## config.mk

```make
export PLATFORM = ihp-sg13g2
export DESIGN_NAME = sync_debounce
export DESIGN_NICKNAME = d
export VERILOG_FILES = /design/src/rtl/keypad_pkg.sv /design/src/rtl/debounce_bit.sv /design/src/rtl/sync_debounce.sv
export SDC_FILE = /design/constraint.sdc
export NUM_CORES = 1
export LEC_CHECK = 0
export CAP_MARGIN = 40
export CORE_UTILIZATION = 50
export DETAILED_ROUTE_END_ITERATION = 16
export DONT_BUFFER_PORTS = 1
export PLACE_DENSITY = 0.69
export SYNTH_ARGS = -nofsm -noshare
export SYNTH_HDL_FRONTEND = slang
export SYNTH_SLANG_ARGS = --single-unit
```

## constraint.sdc

```tcl
create_clock -name clk -period 2.5 [get_ports clk]
set_clock_uncertainty 0.05 [all_clocks]
set_input_delay 0.375 -clock clk [delete_from_list [all_inputs] [get_ports clk]]
set_output_delay 0.375 -clock clk [all_outputs]
set_load 0.02 [all_outputs]
```

## src/rtl/keypad_pkg.sv

```systemverilog
// Shared keypad constants, plus defaults and legal ranges for the input
// synchronizer/debouncer that qualifies the keypad column lines.
package keypad_pkg;

  localparam int unsigned KEYPAD_ROWS = 4;
  localparam int unsigned KEYPAD_COLS = 4;

  localparam int unsigned DEB_WIDTH_DEF  = KEYPAD_COLS;
  localparam int unsigned DEB_WIDTH_MIN  = 1;
  localparam int unsigned DEB_WIDTH_MAX  = 32;

  localparam int unsigned DEB_SYNC_DEF   = 2;
  localparam int unsigned DEB_SYNC_MIN   = 2;
  localparam int unsigned DEB_SYNC_MAX   = 4;

  localparam int unsigned DEB_COUNT_DEF  = 4;
  localparam int unsigned DEB_COUNT_MIN  = 1;
  localparam int unsigned DEB_COUNT_MAX  = 65535;

  // True when every debouncer parameter is inside its legal range.
  function automatic bit deb_params_ok(input int unsigned width,
                                       input int unsigned sync_stages,
                                       input int unsigned debounce_count);
    return (width >= DEB_WIDTH_MIN) && (width <= DEB_WIDTH_MAX) &&
           (sync_stages >= DEB_SYNC_MIN) && (sync_stages <= DEB_SYNC_MAX) &&
           (debounce_count >= DEB_COUNT_MIN) && (debounce_count <= DEB_COUNT_MAX);
  endfunction

endpackage

```

## src/rtl/debounce_bit.sv

```systemverilog
// One debounced channel: synchronizer chain, persistence counter, stable
// level flop and registered rise/fall pulses.
module debounce_bit
  import keypad_pkg::*;
#(
  parameter int unsigned SYNC_STAGES    = DEB_SYNC_DEF,
  parameter int unsigned DEBOUNCE_COUNT = DEB_COUNT_DEF
) (
  input  logic clk,
  input  logic reset,
  input  logic tick,
  input  logic async_in,
  output logic sync_out,
  output logic stable_out,
  output logic rise,
  output logic fall,
  output logic accept
);

  localparam int unsigned CW = $clog2(DEBOUNCE_COUNT + 1);
  localparam logic [CW-1:0] CNT_LAST = CW'(DEBOUNCE_COUNT - 1);

  logic [SYNC_STAGES-1:0] sync_q;
  logic [CW-1:0]          cnt;
  logic                   stable_q;
  logic                   rise_q;
  logic                   fall_q;
  logic                   mismatch;

  // Mismatch detection and acceptance on the final qualifying tick.
  always_comb begin
    mismatch = sync_q[SYNC_STAGES-1] ^ stable_q;
    accept   = mismatch && tick && (cnt == CNT_LAST);
  end

  // Synchronizer shift chain.
  always_ff @(posedge clk or posedge reset) begin
    if (reset) begin
      sync_q <= '0;
    end else begin
      sync_q <= {sync_q[SYNC_STAGES-2:0], async_in};
    end
  end

  // Persistence counter, stable level and one-cycle edge pulses.
  always_ff @(posedge clk or posedge reset) begin
    if (reset) begin
      cnt      <= '0;
      stable_q <= 1'b0;
      rise_q   <= 1'b0;
      fall_q   <= 1'b0;
    end else begin
      if (!mismatch) begin
        cnt <= '0;
      end else if (tick) begin
        if (accept) begin
          cnt      <= '0;
          stable_q <= sync_q[SYNC_STAGES-1];
        end else begin
          cnt <= cnt + CW'(1);
        end
      end
      rise_q <= accept &  sync_q[SYNC_STAGES-1];
      fall_q <= accept & ~sync_q[SYNC_STAGES-1];
    end
  end

  assign sync_out   = sync_q[SYNC_STAGES-1];
  assign stable_out = stable_q;
  assign rise       = rise_q;
  assign fall       = fall_q;

endmodule

```

## src/rtl/sync_debounce.sv

```systemverilog
// Multi-channel synchronizer and debouncer for keypad column inputs.
module sync_debounce
  import keypad_pkg::*;
#(
  parameter int unsigned WIDTH          = DEB_WIDTH_DEF,
  parameter int unsigned SYNC_STAGES    = DEB_SYNC_DEF,
  parameter int unsigned DEBOUNCE_COUNT = DEB_COUNT_DEF
) (
  input  logic             clk,
  input  logic             reset,
  input  logic             tick,
  input  logic [WIDTH-1:0] async_in,
  output logic [WIDTH-1:0] sync_out,
  output logic [WIDTH-1:0] stable_out,
  output logic [WIDTH-1:0] rise,
  output logic [WIDTH-1:0] fall,
  output logic             any_change
);

  if (!deb_params_ok(WIDTH, SYNC_STAGES, DEBOUNCE_COUNT)) begin : g_param_check
    $error("sync_debounce: illegal parameters WIDTH=%0d SYNC_STAGES=%0d DEBOUNCE_COUNT=%0d",
           WIDTH, SYNC_STAGES, DEBOUNCE_COUNT);
  end

  logic [WIDTH-1:0] accept_vec;
  logic             any_change_q;

  for (genvar i = 0; i < WIDTH; i++) begin : g_bit
    debounce_bit #(
      .SYNC_STAGES   (SYNC_STAGES),
      .DEBOUNCE_COUNT(DEBOUNCE_COUNT)
    ) u_bit (
      .clk       (clk),
      .reset     (reset),
      .tick      (tick),
      .async_in  (async_in[i]),
      .sync_out  (sync_out[i]),
      .stable_out(stable_out[i]),
      .rise      (rise[i]),
      .fall      (fall[i]),
      .accept    (accept_vec[i])
    );
  end

  // any_change is registered from the per-bit accept terms so it lands on
  // the same edge as the registered rise/fall pulses.
  always_ff @(posedge clk or posedge reset) begin
    if (reset) begin
      any_change_q <= 1'b0;
    end else begin
      any_change_q <= |accept_vec;
    end
  end

  assign any_change = any_change_q;

endmodule

```

Yosys cells after proc, flatten, opt, wreduce, memory -nomap -nowiden --
Index checks and enable logic that the tools add are counted.
Storage, ports and cells: output and inout bits 17, input port bits 7, word-level logic and storage cells 74, register bits 33
Operators by class: reduce and logical (&&, ||, !) cells 13, equal/unequal tests 8, mux-type cells 12, bitwise gates (word level) 16, add/sub/neg operators 4
Operators by type and width (number):
- 2-to-1 mux 3 bit | 12
- adder 3 x 1 -> 3 bit (second input constant) | 4
- == test 3 x 2 -> 1 bit (second input constant) | 4
- AND reduction 3 bit | 4
- AND 1 bit | 8
- logical AND 1 bit | 8
- != test 2 bit (second input constant) | 4
- NOT 1 bit | 4
- OR reduction 4 bit | 1
- bitwise XOR 1 bit | 4

Longest topological paths before layout --
Gate-level depths: netlist (run 1).
word-level depth 6, mapped depth 4, gate-level depth less buffers 3

Hierarchy --
From an unflattened synthesis (run 1), not the netlist that was laid out.
Second synthesis, totals: cells, all modules 103, area total of the unflattened synthesis 2311.5 µm²
By module, submodules not included:
- debounce_bit | area an instance 560.6 µm², cells an instance 25, sequential area each 391.9 µm², instances 4
- sync_debounce | area an instance 68.9 µm², cells an instance 3, sequential area each 49.0 µm², instances 1

Least setup slack after synthesis (run 1) --
Ideal clock, no wire load.
kind input to register, start input port tick, end register g_bit[1].u_bit.stable_q, stages on the path 4, arrival time 0.824 ns, library setup time 0.118 ns, buffers on the path 1, path slack 1.508 ns, required time 2.332 ns, path through buf_16 > nand3_1 > or2_2 > mux2_1
On the way: longest elaborated chain between the ends 3
RTL lines:
- start, declared | line sync_debounce.sv:11 | input logic tick,
- logical AND 1 bit (2 in series) | line debounce_bit.sv:33 | accept = mismatch && tick && (cnt == CNT_LAST);
- AND reduction 3 bit (no line) (*)
- end signal, assigned | line debounce_bit.sv:58 | stable_q <= sync_q[SYNC_STAGES-1];
- end, declared | line debounce_bit.sv:25 | logic stable_q;
Every way passes the cells marked *; elsewhere a longest branch is shown, timed or not. A chain may end at the register's enable or synchronous reset.

Final worst setup path (run 1) --
start register g_bit[2].u_bit.stable_q, end register any_change_q, in the netlist any_change
On the way: longest elaborated chain between the ends 4
RTL lines:
- start, declared | line debounce_bit.sv:25
- start signal, assigned | line debounce_bit.sv:58
- bitwise XOR 1 bit | line debounce_bit.sv:32 | mismatch = sync_q[SYNC_STAGES-1] ^ stable_q;
- logical AND 1 bit (2 in series) | line debounce_bit.sv:33
- OR reduction 4 bit | line sync_debounce.sv:51 | any_change_q <= |accept_vec;
- end signal, assigned | line sync_debounce.sv:51
- end, declared | line sync_debounce.sv:26 | logic any_change_q;
Every way passes these cells.

==> results of run 1 <==
[power by group through the flow]
stage	registers, mW	clock network, mW	logic, mW
2_1_floorplan	0.888	0	0.138
3_3_place_gp	0.921	0	0.116
3_5_place_dp	0.924	0	0.121
4_1_cts	0.914	0.206	0.124
5_1_grt	0.920	0.231	0.142
6_report	0.912	0.200	0.122
[cells by family (layout without fill, tap and decap cells)]
kind of cell,after synthesis,count (layout),synth area share (%)
XOR/XNOR,12,12,7.207
buffers and inverters,26,29,8.709
flip-flops,33,33,66.89
multiplexers,4,4,3.003
AND/OR/NAND/NOR,41,41,14.19
[Yosys cell counts]
cell type  number
dfrbpq_1       33
buf_1          16
nor2_1         12
nor3_1         12
inv_1           9
nand2_1         8
xnor2_1         8
mux2_1          4
nand3_1         4
xor2_1          4
or2_1           3
buf_16          1
or2_2           1
or4_1           1
[worst register-to-register path, delay by kind of cell (launching register included)]
kind	cells	stage delay, ns
XOR/XNOR	1	0.23
AND/OR/NAND/NOR	2	0.30
flip-flops	1	0.29
[routing by layer]
layer   vias to the layer above  global-route usage [%]  wire length, µm
Metal3                        6                   6.005             1178
Metal1                      379                       -                -
Metal2                      318                   12.27             1765
Metal5                        -                       0                0
Metal4                        0                       0               10
[cell type report]
| class | instances | area share, % |
|---|---|---|
| clock buffers | 9 | 3.396 |
| repair buffers | 4 | 1.208 |
| flip-flops and latches | 33 | 67.25 |
| clock inverters | 7 | 1.585 |
| multi-input cells | 57 | 24.53 |
| inverters | 9 | 2.038 |
[registers in the layout, summed over array words and instances (netlist names)]
name,cells
g_bit.u_bit.cnt,12
g_bit.u_bit.sync_q,8
g_bit.u_bit.fall,4
g_bit.u_bit.rise,4
g_bit.u_bit.stable_out,4
any_change,1
[final timing paths]
kind / from / end / depth (start not counted)
setup / recovery: g_bit[2].u_bit.stable_out / any_change / 3
setup reg to reg: g_bit[2].u_bit.stable_out / any_change / 3
min in group asynchronous: reset / g_bit[2].u_bit.cnt[0] / 1
max in group asynchronous: reset / g_bit[3].u_bit.fall / 3
hold reg to reg: g_bit[0].u_bit.sync_q[0] / g_bit[0].u_bit.sync_q[1] / 0
hold / removal: async_in[0] / g_bit[0].u_bit.sync_q[0] / 0
[cells in the final DEF (no fill, tap or decap), drive strengths merged]
cell / count
buf: 13
dfrbpq: 33
inv: 16
mux2: 4
nand2: 8
nand3: 4
nor2: 12
nor3: 12
or2: 4
or4: 1
xnor2: 8
xor2: 4
[through the flow]
step	hold slack [ns]	instance area [µm²]	setup WS [ns]
finish	0.1108	2404	1.524
global route	0.07207	2404	1.443
CTS	0.1006	2404	1.511
detailed placement	0.1342	2284	1.348
global placement	0.1360	2284	1.368
floorplan	0.1336	2417	1.295
==> out/summary.txt, run 1 <==
Total CTS buffers - 9
Combinational share of power - 9.9%
Startpoint types - flip-flop
Req. time, crit path - 2.57 ns
Fraction of layout cells with a size suffix above 1 - 8.403%
Largest cells by area after synthesis - dfrbpq_1, buf_1, xnor2_1
DR DRC count - 0
Synth area leader - dfrbpq_1
Synth Cell Area - 2417 µm²
Antenna viol nets, final - 0
Finished Core Util - 51.12%
Vias per Instance - 5.908
Net Sw Frac - 20.73%
Hold_buf cts - 0
Top delay family on crit path - simple AND/OR/NAND/NOR gates
Core area - 4703 µm²
Die Y - 104.5 µm
RePlAce Congestion - 0.4677
Antenna Cells - 0
Post-Layout Cell Count - 119
Row cnt - 18
Placed insts - 103
DP HPWL - 2.076 mm
Sw power - 255.8 µW
Hold crit path type - input pin to flip-flop
Longest Clk Path Bufs - 2
Final Hold Viols - 0
Die footprint - 10930 µm²
TritonRoute pass-1 iters - 4
Min Tclk post-route - 0.9762 ns
Clock Power Share - 16.2%
Setup CP Type - flip-flop to flip-flop
Fin Setup TNS - 0 ns
DR iter-0 viols - 31
# setup viols final - 0
Largest net degree at the start of global routing - 13
Number of gates resized after CTS - 0
Largest fanout on the critical path - 5
CP cell instances - xnor2_1 -> nor3_1 -> or4_1
Total power - 1.234 mW
Vias in the first global route - 746
DIE WIDTH - 104.5 µm
Yosys top cell area share - 66.89%
CTS root buffer - buf_2
First-pass GRT wire length - 4.831 mm
Pins over their fanout limit - 0
Slew @ Worst Pin - 0.2261 ns
Arrival time worst endpoint - 1.05 ns
Max_slew headroom - 90.98%
Max Clock Freq - 1024 MHz
Clock slew at reported path FFs - 0.06 ns
Reg power frac - 73.9%
RSZ-0062 raised after global routing - no
CP max stage delay - 0.29 ns
Synth Warn # - 1
Flops & latches, synth - 33
Area occupied by multi-input gates - 589.7 µm²
Later-pin clock latency in the skew report - 0.23 ns
Syn Inst Count - 116
GRT Total Usage - 4.360%
Layout area overhead - -0.5255%
Pins over their slew limit - 0
Pwr dens - 513.3 nW/µm²
I/O pins - 24
Final wirelength - 2.953 mm
Synth cell types - 14
H-tree Lvls - 3
VDD IR max - 2534 µV
Syn_area_per_cell - 20.83 µm²
Cell Int Power - 978.1 µW
CTS tree - built
Seq. cell area - 1617 µm²
Tcrit/Tclk final - 39.05%
Vias - 703
Critical Path End Type - flip-flop
LEAKAGE - 153.7 nW
Antenna violations before repair - 0
Crit path buf inv count - 0
TAP cells - 0
Starting density of the core - 51.39%
Register area share after synthesis - 66.89%
Max-cap violations - 0
WL/cell - 24.82 µm
Nets@finish - 121
Grt total ovfl - 0
Port-buffer cells - 0
Post-Syn Nets - 123
Status - complete, no violations
Critical Path Slowest Stage Cell - dfrbpq_1
Post-CTS Setup Inserts - 0
Layout fillers - 261
# clock sinks - 33
Reg2Reg Setup Slack - 1.52 ns
No activity file was read; power rests on OpenSTA's default activity.
==> run 2, diff against run 1 <==
- clock period: 2.5 -> 0.9 ns (I/O delays scaled with it)
==> out/summary.txt, run 2 (synthesis gave the netlist of run 1 again) <==
Status - complete, no violations
Longest Clk Path Bufs - 2 (unchanged)
DR iter-0 viols - 43 (+39%)
Finished Core Util - 55.71% (+4.6 points)
Arrival time worst endpoint - 0.89 ns (-0.16 ns)
Net Sw Frac - 20.63% (-0.095 points)
Starting density of the core - 51.39% (unchanged)
First-pass GRT wire length - 5.054 mm (+4.6%)
Pins over their fanout limit - 0 (unchanged)
Critical Path End Type - flip-flop
Port-buffer cells - 0 (unchanged)
Reg power frac - 69.9% (-4.0 points)
Fraction of layout cells with a size suffix above 1 - 10.87% (+2.5 points)
Antenna viol nets, final - 0 (unchanged)
Later-pin clock latency in the skew report - 0.23 ns (about the same)
HP Start - tick
Final Hold Viols - 0 (unchanged)
RePlAce Congestion - 0.4688 (+0.24%)
Hold crit path type - input pin to flip-flop
Vias per Instance - 5.370 (-9.1%)
Antenna Cells - 0 (unchanged)
Max-cap violations - 0 (unchanged)
Most frequent cells in the layout - dfrbpq_1, inv_1, buf_1
Slew @ Worst Pin - 0.1605 ns (-0.06567 ns)
I/O pins - 24 (unchanged)
Nets@finish - 140 (+16%)
Top delay family on crit path - simple AND/OR/NAND/NOR gates
LEAKAGE - 142.1 nW (-7.5%)
RSZ-0062 raised after global routing - no
CTS tree - built
Max_slew headroom - 93.60% (+2.6 points)
Layout area overhead - 8.408%
Worst Setup SP - g_bit[1].u_bit.cnt[0]
VDD IR max - 5131 µV (+100%)
Vias in the first global route - 824 (+10%)
Total power - 3.495 mW (+180%)
R2R Path Start - g_bit[1].u_bit.cnt[0]
Tcrit/Tclk final - 92.33% (+53 points)
Clock Power Share - 15.6% (-0.6 points)
Total CTS buffers - 9 (unchanged)
Combinational share of power - 14.5% (+4.6 points)
CP cell instances - nand3_1 -> or2_2 -> mux2_1
Clock slew at reported path FFs - 0.05 ns (about the same)
Max Clock Freq - 1203 MHz (+17%)
Largest net degree at the start of global routing - 10 (-3)
# clock sinks - 33 (unchanged)
Pins over their slew limit - 0 (unchanged)
Row cnt - 18 (unchanged)
Placed insts - 116 (+13%)
TritonRoute pass-1 iters - 4 (unchanged)
Pwr dens - 1334 nW/µm² (+160%)
Fin Setup TNS - 0 ns (unchanged)
# setup viols final - 0 (unchanged)
Antenna violations before repair - 0 (unchanged)
GRT Total Usage - 4.534% (+0.17 points)
DR DRC count - 0 (unchanged)
Crit path buf inv count - 0 (unchanged)
Setup CP Type - flip-flop to flip-flop
Largest register by flop count - g_bit.u_bit.cnt
Final wirelength - 3.024 mm (+2.4%)
CP max stage delay - 0.21 ns (-0.08 ns)
Startpoint types - flip-flop
Biggest regs - g_bit.u_bit.cnt (12), g_bit.u_bit.sync_q (8)
DP HPWL - 2.203 mm (+6.1%)
H-tree Lvls - 3 (unchanged)
Max FFs per register - 12 (unchanged)
DIE WIDTH - 104.5 µm (unchanged)
Core area - 4703 µm² (unchanged)
WL/cell - 21.91 µm (-12%)
CTS root buffer - buf_2
Vias - 741 (+5.4%)
Sw power - 721.1 µW (+180%)
Req. time, crit path - 0.96 ns (-1.61 ns)
Largest fanout on the critical path - 3 (-2)
Die Y - 104.5 µm (unchanged)
Commonest non-fill, non-tap cell in the layout - dfrbpq_1
Post-Layout Cell Count - 138 (+16%)
Grt total ovfl - 0 (unchanged)
Min Tclk post-route - 0.8310 ns (-0.1453 ns)
Cell Int Power - 2.774 mW (+180%)
Critical Path Slowest Stage Cell - dfrbpq_1
Post-CTS Setup Inserts - 0 (unchanged)
Die footprint - 10930 µm² (unchanged)
TAP cells - 0 (unchanged)
Reg2Reg Setup Slack - 0.07 ns (-1.45 ns)
-- run 2: changes by cell type in the layout (fill, tap and decap cells not counted) --
cell           before  now
buf_2               9   12
inv_1              16   15
inv_2               0    1
dlygate4sd3_1       0    6
buf_8               0    1
buf_1               4   13
-- run 2: power groups by stage --
stage	sequential [mW]	clock, mW	combinational, mW
CTS	2.44	0.569	0.520
finish	2.44	0.545	0.508
global placement	2.46	0	0.473
global route	2.46	0.637	0.574
detailed placement	2.47	0	0.493
floorplan	2.47	0	0.384
-- run 2: tightest hold or removal path, stage by stage --
cell,delay [ns]
nand2_1,0.03
xor2_1,0.08
nor2_1,0.04
-- run 2: final timing paths --
kind / to / cells after the start
setup / recovery: g_bit[1].u_bit.stable_out / 3
max in group asynchronous: g_bit[1].u_bit.rise / 4
hold / removal: g_bit[2].u_bit.cnt[1] / 3
setup reg to reg: g_bit[1].u_bit.stable_out / 3
min in group asynchronous: g_bit[0].u_bit.sync_q[0] / 2
hold reg to reg: g_bit[0].u_bit.sync_q[1] / 0
-- run 2: stage by stage --
| step | cell area [µm²] | hold WS (ns) | setup slack (ns) |
|---|---|---|---|
| 2_1_floorplan | 2419 | 0.1172 | 0.1371 |
| 3_3_place_gp | 2402 | 0.1174 | 0.1229 |
| 3_5_place_dp | 2402 | 0.1174 | 0.09076 |
| 4_1_cts | 2620 | 0.03259 | 0.06993 |
| 5_1_grt | 2620 | 0.002287 | 0.008434 |
| 6_report | 2620 | 0.03785 | 0.06904 |
-- run 2: layout make-up --
class	count	area, µm²
Clock buffer	9	81.65
Clock inverter	7	38.10
Fill cell	256	2083
Inverter	9	50.80
Multi-Input combinational cell	57	589.7
Sequential cell	33	1617
Timing Repair Buffer	23	243.1
-- run 2: what timing repair did --
action                                  4_1_cts  5_1_grt
gates resized for setup                       0        0
hold buffers                                  6        0
endpoints found under the hold margin         9        0
endpoints found under the setup margin        0        0
-- run 2: metal layers --
layer | routed length, µm | vias up | global-route usage (%)
Metal4 | 37 | 0 | 0
Metal2 | 1792 | 316 | 12.55
Metal1 | - | 418 | -
Metal5 | 0 | - | 0
Metal3 | 1193 | 7 | 6.407
==> run 3, diff against run 2 <==
- PLACE_DENSITY: 0.69 -> unset
- PLACE_DENSITY_LB_ADDON: unset -> 0.15
==> out/summary.txt, run 3 (synthesis gave the netlist of run 1 again) <==
Number of gates resized after CTS - 0 (unchanged)
Core area - 4703 µm² (unchanged)
Antenna Cells - 0 (unchanged)
Pins over their fanout limit - 0 (unchanged)
Crit path to - g_bit[3].u_bit.stable_out
Later-pin clock latency in the skew report - 0.24 ns (about the same)
Hold slack - 0.01430 ns (-0.02355 ns)
RePlAce Congestion - 0.4549 (-3.0%)
Largest fanout on the critical path - 3 (unchanged)
I/O pins - 24 (unchanged)
CP cell instances - nand3_1 -> or2_1 -> mux2_1
Pwr dens - 1338 nW/µm² (+0.33%)
R2R Path Start - g_bit[3].u_bit.cnt[0]
Fin Setup TNS - 0 ns (unchanged)
Biggest regs - g_bit.u_bit.cnt (12), g_bit.u_bit.sync_q (8)
RSZ-0062 raised after global routing - no
Longest Clk Path Bufs - 2 (unchanged)
LEAKAGE - 144.9 nW (+1.9%)
Vias in the first global route - 792 (-3.9%)
Total power - 3.492 mW (about the same)
Hold crit path type - input pin to flip-flop
Die footprint - 10930 µm² (unchanged)
VDD IR max - 9128 µV (+78%)
Final Hold Viols - 0 (unchanged)
DR iter-0 viols - 30 (-30%)
DIE WIDTH - 104.5 µm (unchanged)
Pins over their slew limit - 0 (unchanged)
Max-cap violations - 0 (unchanged)
GRT Total Usage - 4.476% (-0.058 points)
Largest net degree at the start of global routing - 10 (unchanged)
Req. time, crit path - 0.97 ns (about the same)
Critical Path End Type - flip-flop
Setup CP Type - flip-flop to flip-flop
CTS tree - built
Metal3 WL - 1.357 mm (+14%)
Fraction of layout cells with a size suffix above 1 - 8.696% (-2.2 points)
Max Clock Freq - 1223 MHz (+1.7%)
Wire length on Metal2 - 1.666 mm (-7.0%)
Layout area overhead - 7.958%
TAP cells - 0 (unchanged)
Min Tclk post-route - 0.8173 ns (-0.01362 ns)
Most frequent cells in the layout - dfrbpq_1, inv_1, buf_1
Finished Core Util - 55.48% (-0.23 points)
# setup viols final - 0 (unchanged)
Vias per Instance - 5.486 (+2.2%)
DR DRC count - 0 (unchanged)
CTS root buffer - buf_2
Antenna violations before repair - 0 (unchanged)
CP max stage delay - 0.22 ns (about the same)
Die Y - 104.5 µm (unchanged)
Status - complete, no violations
Antenna viol nets, final - 0 (unchanged)
WL/cell - 22.03 µm (+0.53%)
Grt total ovfl - 0 (unchanged)
Port-buffer cells - 0 (unchanged)
Post-CTS Setup Inserts - 0 (unchanged)
Hold_buf cts - 5 (-1)
Vias - 757 (+2.2%)
Arrival time worst endpoint - 0.89 ns (about the same)
Total CTS buffers - 9 (unchanged)
Final wirelength - 3.040 mm (+0.53%)
Clock slew at reported path FFs - 0.06 ns (about the same)
Tcrit/Tclk final - 90.82% (-1.5 points)
# clock sinks - 33 (unchanged)
Metal4 Wirelength - 16 µm (-57%)
First-pass GRT wire length - 4.946 mm (-2.1%)
Nets@finish - 140 (unchanged)
H-tree Lvls - 3 (unchanged)
Max_slew headroom - 90.66% (-2.9 points)
RR Endpoint - g_bit[3].u_bit.stable_out
Row cnt - 18 (unchanged)
Reg2Reg Setup Slack - 0.08 ns (about the same)
Reg2Reg Depth - 3 (unchanged)
Slew @ Worst Pin - 0.2342 ns (+0.07373 ns)
Largest register by flop count - g_bit.u_bit.cnt
Starting density of the core - 51.39% (unchanged)
Commonest non-fill, non-tap cell in the layout - dfrbpq_1
Max FFs per register - 12 (unchanged)
DP HPWL - 2.155 mm (-2.1%)
TritonRoute pass-1 iters - 5 (+1)
Startpoint types - flip-flop
Worst Setup SP - g_bit[3].u_bit.cnt[0]
Critical Path Slowest Stage Cell - dfrbpq_1
-- run 3: changes by cell type in the layout (fill, tap and decap cells not counted) --
cell / change
buf_1: +2
buf_2: -2
buf_8: -1
dlygate4sd3_1: +1
-- run 3: critical path: cells and delay by family (launching register included) --
| family | cells | cell delay, ns |
|---|---|---|
| mux | 1 | 0.15 |
| flops | 1 | 0.22 |
| simple gates | 2 | 0.28 |
-- run 3: worst min path at each step --
stage                     slack [ns]                        to   startpoint  cells past startpoint
after detailed placement        0.12  g_bit[2].u_bit.sync_q[0]  async_in[2]                      0
after floorplan                 0.12  g_bit[0].u_bit.sync_q[0]  async_in[0]                      0
after CTS                      0.008     g_bit[0].u_bit.cnt[0]        reset                      1
after global placement          0.12  g_bit[0].u_bit.sync_q[0]  async_in[0]                      0
final                           0.01     g_bit[0].u_bit.cnt[1]         tick                      3
after global routing           0.009     g_bit[0].u_bit.cnt[1]         tick                      3
-- run 3: cell type report --
type | count | area [µm²]
Inverter | 9 | 50.80
Timing Repair Buffer | 23 | 232.2
Multi-Input combinational cell | 57 | 589.7
Sequential cell | 33 | 1617
Clock inverter | 7 | 38.10
Fill cell | 245 | 2094
Clock buffer | 9 | 81.65
-- run 3: power breakdown --
group	internal [mW]	switching, mW	total (mW)
sequential	2.32	0.113	2.43
clock	0.219	0.339	0.559
combinational	0.229	0.269	0.498
total	2.77	0.722	3.49
-- run 3: routing by layer --
| metal | vias up | global-route usage (%) | share of wire, % |
|---|---|---|---|
| Metal5 | - | 0 | 0 |
| Metal4 | 0 | 0 | 0.53 |
| Metal3 | 4 | 7.246 | 45 |
| Metal2 | 337 | 11.15 | 55 |
| Metal1 | 416 | - | - |
-- run 3: per-stage QoR --
stage / setup slack (ns) / std cells / cell area (µm²)
6_report: 0.08266 / 138 / 2609
4_1_cts: 0.07554 / 136 / 2576
3_5_place_dp: 0.1041 / 115 / 2375
5_1_grt: 0.004066 / 138 / 2609
3_3_place_gp: 0.1174 / 115 / 2375
2_1_floorplan: 0.1371 / 116 / 2419
